## src/rtl/glb_stream_player_mc.sv

```systemverilog
// Multi-channel preloaded token stream player with ready/valid replay, optional
// LFSR-driven valid gaps and a shared first-valid-to-sink-done cycle counter.
module glb_stream_player_mc #(
  parameter int unsigned      NUM_CH     = 3,
  parameter int unsigned      DATA_WIDTH = 17,
  parameter int unsigned      DEPTH      = 64,
  parameter logic [DATA_WIDTH-1:0] DONE_TOKEN = 17'h10100,
  parameter logic [15:0]      LFSR_SEED  = 16'hACE1,
  localparam int unsigned     CH_W = (NUM_CH > 1) ? $clog2(NUM_CH) : 1
) (
  input  logic                         clk,
  input  logic                         rst_n,
  input  logic                         flush,
  input  logic                         ld_valid,
  input  logic [CH_W-1:0]              ld_ch,
  input  logic [DATA_WIDTH-1:0]        ld_data,
  input  logic                         start,
  input  logic [NUM_CH-1:0]            gap_en,
  output logic [NUM_CH*DATA_WIDTH-1:0] out_data,
  output logic [NUM_CH-1:0]            out_valid,
  input  logic [NUM_CH-1:0]            out_ready,
  input  logic                         sink_done,
  output logic [NUM_CH-1:0]            done,
  output logic [NUM_CH-1:0]            done_tok,
  output logic                         ld_err,
  output logic [63:0]                  cycle_count
);

  localparam int unsigned AW = $clog2(DEPTH);
  localparam logic [AW:0]   DEPTH_W = (AW+1)'(DEPTH);
  localparam logic [CH_W:0] NCH_W   = (CH_W+1)'(NUM_CH);

  typedef enum logic [1:0] {ST_IDLE, ST_PLAY, ST_DONE} state_t;
  typedef enum logic [1:0] {CNT_IDLE, CNT_ARMED, CNT_RUN, CNT_FROZEN} cnt_state_t;

  logic              ld_ch_ok;
  logic [NUM_CH-1:0] ld_acc_v;

  assign ld_ch_ok = ({1'b0, ld_ch} < NCH_W);

  for (genvar c = 0; c < NUM_CH; c++) begin : g_ch
    localparam logic [15:0] SEED_RAW = LFSR_SEED ^ 16'(c + 1);
    localparam logic [15:0] SEED     = (SEED_RAW == 16'h0000) ? 16'h0001 : SEED_RAW;

    state_t                state_q, state_d;
    logic [DATA_WIDTH-1:0] mem [DEPTH];
    logic [AW:0]           wr_cnt, rd_ptr;
    logic                  vld_q, tok_q;
    logic [DATA_WIDTH-1:0] dat_q;
    logic [15:0]           lfsr;
    logic                  hs, last_hs, can_present, present, ld_acc;

    // rd_ptr is the prefetch pointer: it indexes the next word to present, so
    // the last handshake is the one taken while rd_ptr already equals wr_cnt.
    always_comb begin
      hs          = vld_q & out_ready[c];
      last_hs     = hs && (rd_ptr == wr_cnt);
      can_present = (!vld_q || hs) && (rd_ptr < wr_cnt) && (!gap_en[c] || lfsr[0]);
      ld_acc      = ld_valid && ld_ch_ok && (ld_ch == CH_W'(c)) && (state_q == ST_IDLE)
                    && (wr_cnt < DEPTH_W) && !start;
      state_d     = state_q;
      present     = 1'b0;
      unique case (state_q)
        ST_IDLE: if (start) begin
          if (wr_cnt == '0) state_d = ST_DONE;
          else begin
            state_d = ST_PLAY;
            present = can_present;
          end
        end
        ST_PLAY: if (last_hs) state_d = ST_DONE;
                 else present = can_present;
        default: ;
      endcase
      if (flush) begin
        state_d = ST_IDLE;
        present = 1'b0;
      end
    end

    always_ff @(posedge clk) begin
      if (!rst_n) begin
        state_q <= ST_IDLE;
        wr_cnt  <= '0;
        rd_ptr  <= '0;
        vld_q   <= 1'b0;
        dat_q   <= '0;
        tok_q   <= 1'b0;
        lfsr    <= SEED;
      end else begin
        state_q <= state_d;
        if (ld_acc) wr_cnt <= wr_cnt + 1'b1;
        if (flush) begin
          rd_ptr <= '0;
          vld_q  <= 1'b0;
          tok_q  <= 1'b0;
          lfsr   <= SEED;
        end else begin
          if (state_q == ST_PLAY) lfsr <= {lfsr[14:0], lfsr[15] ^ lfsr[13] ^ lfsr[12] ^ lfsr[10]};
          vld_q <= present | (vld_q & ~hs);
          if (present) begin
            dat_q  <= mem[rd_ptr[AW-1:0]];
            rd_ptr <= rd_ptr + 1'b1;
          end
          if (hs && (dat_q == DONE_TOKEN)) tok_q <= 1'b1;
        end
      end
    end

    always_ff @(posedge clk) begin
      if (ld_acc) mem[wr_cnt[AW-1:0]] <= ld_data;
    end

    assign ld_acc_v[c]                           = ld_acc;
    assign out_data[c*DATA_WIDTH +: DATA_WIDTH] = dat_q;
    assign out_valid[c]                          = vld_q;
    assign done[c]                               = (state_q == ST_DONE);
    assign done_tok[c]                           = tok_q;
  end

  always_ff @(posedge clk) begin
    if (!rst_n) ld_err <= 1'b0;
    else if (ld_valid && (ld_acc_v == '0)) ld_err <= 1'b1;
  end

  cnt_state_t cnt_q, cnt_d;
  logic [63:0] cnt_val_d;

  always_comb begin
    cnt_d     = cnt_q;
    cnt_val_d = cycle_count;
    unique case (cnt_q)
      CNT_IDLE:  if (start) cnt_d = CNT_ARMED;
      CNT_ARMED: if (|out_valid) begin
        if (sink_done) cnt_d = CNT_FROZEN;
        else begin
          cnt_d     = CNT_RUN;
          cnt_val_d = 64'd1;
        end
      end
      CNT_RUN: if (sink_done) cnt_d = CNT_FROZEN;
               else if (cycle_count != '1) cnt_val_d = cycle_count + 64'd1;
      default: ;
    endcase
    if (flush) begin
      cnt_d     = CNT_IDLE;
      cnt_val_d = '0;
    end
  end

  always_ff @(posedge clk) begin
    if (!rst_n) begin
      cnt_q       <= CNT_IDLE;
      cycle_count <= '0;
    end else begin
      cnt_q       <= cnt_d;
      cycle_count <= cnt_val_d;
    end
  end

endmodule

```

## config.mk

```make
export PLATFORM = ihp-sg13g2
export DESIGN_NAME = glb_stream_player_mc
export DESIGN_NICKNAME = d
export VERILOG_FILES = /design/src/rtl/glb_stream_player_mc.sv
export SDC_FILE = /design/constraint.sdc
export NUM_CORES = 2
export LEC_CHECK = 0
export BUFFER_PORTS_ARGS = -buffer_cell sg13g2_buf_2
export CORE_ASPECT_RATIO = 0.7
export CORE_UTILIZATION = 45
export CTS_CLUSTER_DIAMETER = 200
export DETAILED_ROUTE_END_ITERATION = 12
export GPL_TIMING_DRIVEN = 0
export SETUP_SLACK_MARGIN = 0.4
export SLEW_MARGIN = 20
export SYNTH_ARGS = -nofsm -noshare
export SYNTH_HDL_FRONTEND = slang
export SYNTH_SLANG_ARGS = --single-unit
```

## constraint.sdc

```tcl
create_clock -name clk -period 2.8 [get_ports clk]
set_clock_uncertainty 0.2 [all_clocks]
set_input_delay 0.42 -clock clk [delete_from_list [all_inputs] [get_ports clk]]
set_output_delay 0.42 -clock clk [all_outputs]
set_load 0.005 [all_outputs]
```

# Word level (Yosys, flattened, before mapping)
# Memory sizes are Yosys's and may differ from the RTL's. A register that Yosys moved wholly into a read port is not among the register bits.
# Index checks and enable logic that the tools add are counted.
# totals
ff_bits	169
ram_bits	3264
inputBits	31
output_inout_bits	125
word_cells	199
n_memories	3
# op_classes
n_addsub	7
n_lt_le_gt_ge	7
eq_ne	29
n_mux	43
bitwise	23
reduce_logical	66
# mem_list
memory	depth	width	rd	rd_clocked_by_memory_dff	wr	line_no	source
g_ch[0].mem	64	17	1	1	1	46	logic [DATA_WIDTH-1:0] mem [DEPTH];
g_ch[1].mem	64	17	1	1	1	46	
g_ch[2].mem	64	17	1	1	1	46	
# ops
cell	n
2-to-1 mux 64 bit	4
one-hot mux 64 bit (2 select lines)	1
adder 64 x 1 -> 64 bit, second input constant	1
!= test 64 bit, second input constant	1
equality test 17 bit, second input constant	3
adder 7 x 1 -> 7 bit, second input constant	6
logical AND 1 bit	26
2-to-1 mux 2 bit	12
!= test 2 bit, second input constant	12
equality test 7 bit	3
logical NOT 7 bit	3
< comparator 7 bit	3
< comparator 7 bit, second input constant	3
2-to-1 mux 1 bit	19
one-hot mux 2 bit (2 select lines)	3
equality test 2 x 1 -> 1 bit, second input constant	5
equality test 2 bit, second input constant	5
logical NOT 1 bit	10
logical NOT 2 bit	5
AND reduction 3 bit	3
bitwise XOR 1 bit	9
nonzero test 2 bit	4
bitwise AND 1 bit	6
logical OR 1 bit	6
12 further kinds	22

# Longest topological paths before layout
# depth
depth_word	9
ltp_mapped	13

# Worst setup path after synthesis
# No wires, ideal clock.
# synth_path
kind	in2reg
start	in start
end	mem g_ch[1].mem[39][10]
t_arrival_ps	1719
path_slack_ps	759
cell_stages	12
path_buffers	6
path_cell_list	buf_8 -> nand2b_2 -> nor4_2 -> and2_1 -> buf_4 -> nand3_1 -> buf_2 -> buf_8 -> nor2_1 -> buf_8 -> buf_8 -> mux2_1
# synth_between
elab_chain_len	4
# synth_rtl
item	line_no	source
from (decl)	17	input logic start,
logical NOT 1 bit	60	&& (wr_cnt < DEPTH_W) && !start;
logical AND 1 bit	60	
2-to-1 mux 1 bit	111	if (ld_acc) mem[wr_cnt[AW-1:0]] <= ld_data;
2-to-1 mux 1 bit (implied by the code)	111	
to (decl)	46	
# No other way between the ends.

# Worst setup path in the final report
# layout_path
start	in ld_valid
end	mem g_ch[1].mem[61][10]
# layout_between
elab_chain_len	7
# layout_rtl
item	line_no	source
from (decl)	14	input logic ld_valid,
logical AND 1 bit (3 in series)	59	ld_acc = ld_valid && ld_ch_ok && (ld_ch == CH_W'(c)) && (state_q == ST_IDLE)
logical AND 1 bit (2 in series)	60	
2-to-1 mux 1 bit	111	
2-to-1 mux 1 bit (implied by the code)	111	
# No other way between the ends.

==> flow_summary.json <==
{
  "status": "finished with violations",
  "violations": "fanout limit",
  "synth.avg_cell_area_um2": 27.2,
  "startpoint_type": "primary input",
  "rrSetupSlack_ns": 0.38,
  "final_common_cell": "tiehi",
  "finalSetupTns_ns": 0,
  "cp-endpoint": "g_ch[1].mem[61][10]$_DFFE_PP_",
  "io_buffers": 132,
  "rsz0062_at_grt": "yes",
  "slew_violations": 0,
  "insertion_delay_ns": 0.50,
  "clock_sinks": 3484,
  "maxCapViolations": 0,
  "drt_iter0_markers": 5278,
  "drt-wirelength-per-cell_um": 49.0,
  "tightest_slew_ns": 1.09,
  "worstSetupStartpoint": "ld_valid",
  "first_global_vias": 107000,
  "cts_root_buffer": "buf_16",
  "cts_tree": "done",
  "drv_fanout": 8,
  "finalHoldViolCount": 0,
  "p_leak_nw": 21000,
  "drc": 0,
  "fp.dieH_um": 710,
  "grt_start_max_net_pins": 9,
  "initial_core_util_pct": 45.2,
  "arrival_ns": 2.69,
  "cts.htree.levels": 6,
  "r2r.worst_path.cells": 12,
  "r2r-end": "g_ch[1].dat_q[11]$_SDFFE_PN0P_",
  "setup_violations": 0,
  "hp-class": "reg -> reg",
  "area_growth_syn_to_layout_pct": 20.4,
  "synth_seq_cells": 3484,
  "routed_wl_um": 775000,
  "yosysSeqAreaShare_pct": 58.3,
  "fp.dieW_um": 999,
  "taps": 0,
  "ys_types": 40,
  "min_period_over_period_pct": 90.1,
  "final_core_util_pct": 54.4,
  "ant_nets": 0,
  "drive_gt1_share_pct": 11.2,
  "overflow": 0,
  "antenna_found_initial": 31,
  "ys_warn_count": 1,
  "std_cell_rows": 178,
  "synth_flop_cell": "dfrbpq_1",
  "gp_congestion": 0.481,
  "ir_worst_vdd_mv": 11.3,
  "first_pass_iters": 7,
  "reg2reg_from": "g_ch[1].rd_ptr[2]$_SDFFE_PP0P_",
  "fmax_mhz": 396,
  "slew_headroom_pct": 56.5,
  "grt_pass1_wl_um": 1040000,
  "pin_count": 156,
  "core-area_um2": 649000,
  "fin_nets": 15800,
  "grt_usage_pct": 13.6,
  "cts_buffers": 510,
  "mostFrequentLayoutCells": "3484 x tiehi, 3479 x dfrbpq_1, 3291 x mux2_1, 1174 x buf_1, 822 x mux4_1",
  "dpl.hpwl_um": 620000,
  "clkSlewWorstSetupHoldPaths_ns": 0.03,
  "min_period_ns": 2.52,
  "endpoint_kind": "flop",
  "synth_area_um2": 293000,
  "vias": 99100,
  "viasPerCell": 6.27,
  "power_density_nw_per_um2": 322,
  "worstPathRequired_ns": 2.97,
  "cp_max_fo": 8,
  "synthCells": 10800,
  "cts_buffer_depth": 4,
  "path_class": "in -> reg",
  "dieArea_um2": 710000
}
[critical path, stage by stage]
cell and delay [ns]:
dlygate4sd3_1 0.42, buf_4 0.14, nand2b_2 0.10, nor4_2 0.15
buf_2 0.13, buf_2 0.11, nand4_1 0.12, buf_2 0.18
nor2_1 0.11, buf_2 0.21, buf_4 0.18, buf_2 0.21
mux2_1 0.21
[kinds of logic after synthesis]
logic type,Yosys count,synth area share [%]
DFF,3484,58.3
other,1,0.00248
muxes,4113,31.1
and+or+nand+nor,1016,2.96
buffers and inverters,1362,4.81
xor gates and xnor gates,101,0.501
AOI/OAI and AO/OA,679,2.37
[report_power, final]
part           switching (mW)  total, mW  internal [mW]
registers               0.110       67.9           67.8
logic                    2.24       3.02          0.775
clock network            15.4       42.5           27.1
[repair_timing]
| item | 4_1_cts | 5_1_grt |
|---|---|---|
| pin swaps | 35 | 26 |
| hold buffers | 14 | 0 |
| gates resized for setup | 545 | 192 |
| setup buffers | 6 | 2 |
| endpoints found under the hold margin | 20 | 0 |
| endpoints found under the setup margin | 704 | 768 |
[cell type report]
cell class,count,area (um^2)
fill,32300,296000
sequential,3484,171000
multi-input combinational,5909,109000
tie,3484,25300
clock buffer,523,23700
buffer,1313,14400
timing repair buffer,1008,9500
inverter,49,274
antenna,36,196
[per-layer routing]
metal	up-vias	track usage (%)	wire length (um)
Metal5	-	0.333	5310
Metal4	163	0.521	20200
Metal3	1859	27.1	420000
Metal2	47500	26.0	329000
Metal1	49600	-	-
[state kept, by name, summed over array words and instances (netlist names)]
name          flops
cnt_q             2
cycle_count      64
g_ch.dat_q       51
g_ch.lfsr        48
g_ch.mem       3264
g_ch.rd_ptr      21
g_ch.state_q      6
g_ch.tok_q        3
g_ch.vld_q        3
g_ch.wr_cnt      21
ld_err            1
[through the flow]
stage	worst slack, ns	area [um^2]	total power, mW	hold WS, ns	std cells
after floorplan	0.759	318000	69.9	0.0680	14200
after global placement	-0.405	319000	71.1	0.0791	14400
after detailed placement	-1.29	326000	71.3	0.0823	15200
after CTS	0.336	352000	113	0.0406	15800
after global routing	0.347	353000	115	0.0527	15800
final	0.276	353000	113	0.0900	15800
[cell usage after synthesis (3+ instances only)]
library cell | count | share of area, %
a21o_1 | 5 | 0.022
a21oi_1 | 183 | 0.57
a221oi_1 | 13 | 0.064
a22oi_1 | 390 | 1.4
and2_1 | 51 | 0.16
and3_1 | 8 | 0.035
and4_1 | 10 | 0.050
buf_1 | 699 | 1.7
buf_16 | 7 | 0.11
buf_2 | 255 | 0.79
buf_4 | 240 | 1.2
buf_8 | 112 | 0.90
dfrbpq_1 | 3484 | 58
inv_1 | 48 | 0.089
mux2_1 | 3291 | 20
mux4_1 | 822 | 11
nand2_1 | 307 | 0.76
nand2b_1 | 35 | 0.11
nand3_1 | 137 | 0.42
nand3b_1 | 3 | 0.013
nand4_1 | 43 | 0.16
nor2_1 | 249 | 0.62
nor2_2 | 3 | 0.011
nor2b_1 | 41 | 0.13
nor3_1 | 36 | 0.11
nor3_2 | 5 | 0.028
nor4_1 | 56 | 0.21
nor4_2 | 7 | 0.052
o21ai_1 | 88 | 0.27
or2_1 | 9 | 0.028
or3_1 | 4 | 0.017
or4_1 | 7 | 0.035
xnor2_1 | 54 | 0.27
xor2_1 | 47 | 0.23
[how the worst min path moves through the flow]
stage / startpoint / endpoint / slack (ns) / depth (start not counted)
after global routing: start / g_ch[2].state_q[0]$_SDFFE_PP0P_ / 0.05 / 5
after detailed placement: g_ch[0].lfsr[1]$_SDFFE_PP0P_ / g_ch[0].lfsr[2]$_SDFFE_PP0P_ / 0.08 / 2
final: g_ch[0].lfsr[11]$_SDFFE_PP1P_ / g_ch[0].lfsr[12]$_SDFFE_PP0P_ / 0.09 / 2
after CTS: start / g_ch[2].state_q[0]$_SDFFE_PP0P_ / 0.04 / 5
after floorplan: g_ch[0].tok_q$_SDFFE_PP0P_ / g_ch[0].tok_q$_SDFFE_PP0P_ / 0.07 / 2
after global placement: g_ch[0].lfsr[2]$_SDFFE_PP0P_ / g_ch[0].lfsr[3]$_SDFFE_PP0P_ / 0.08 / 2
Power figures use the tool's default switching activity.
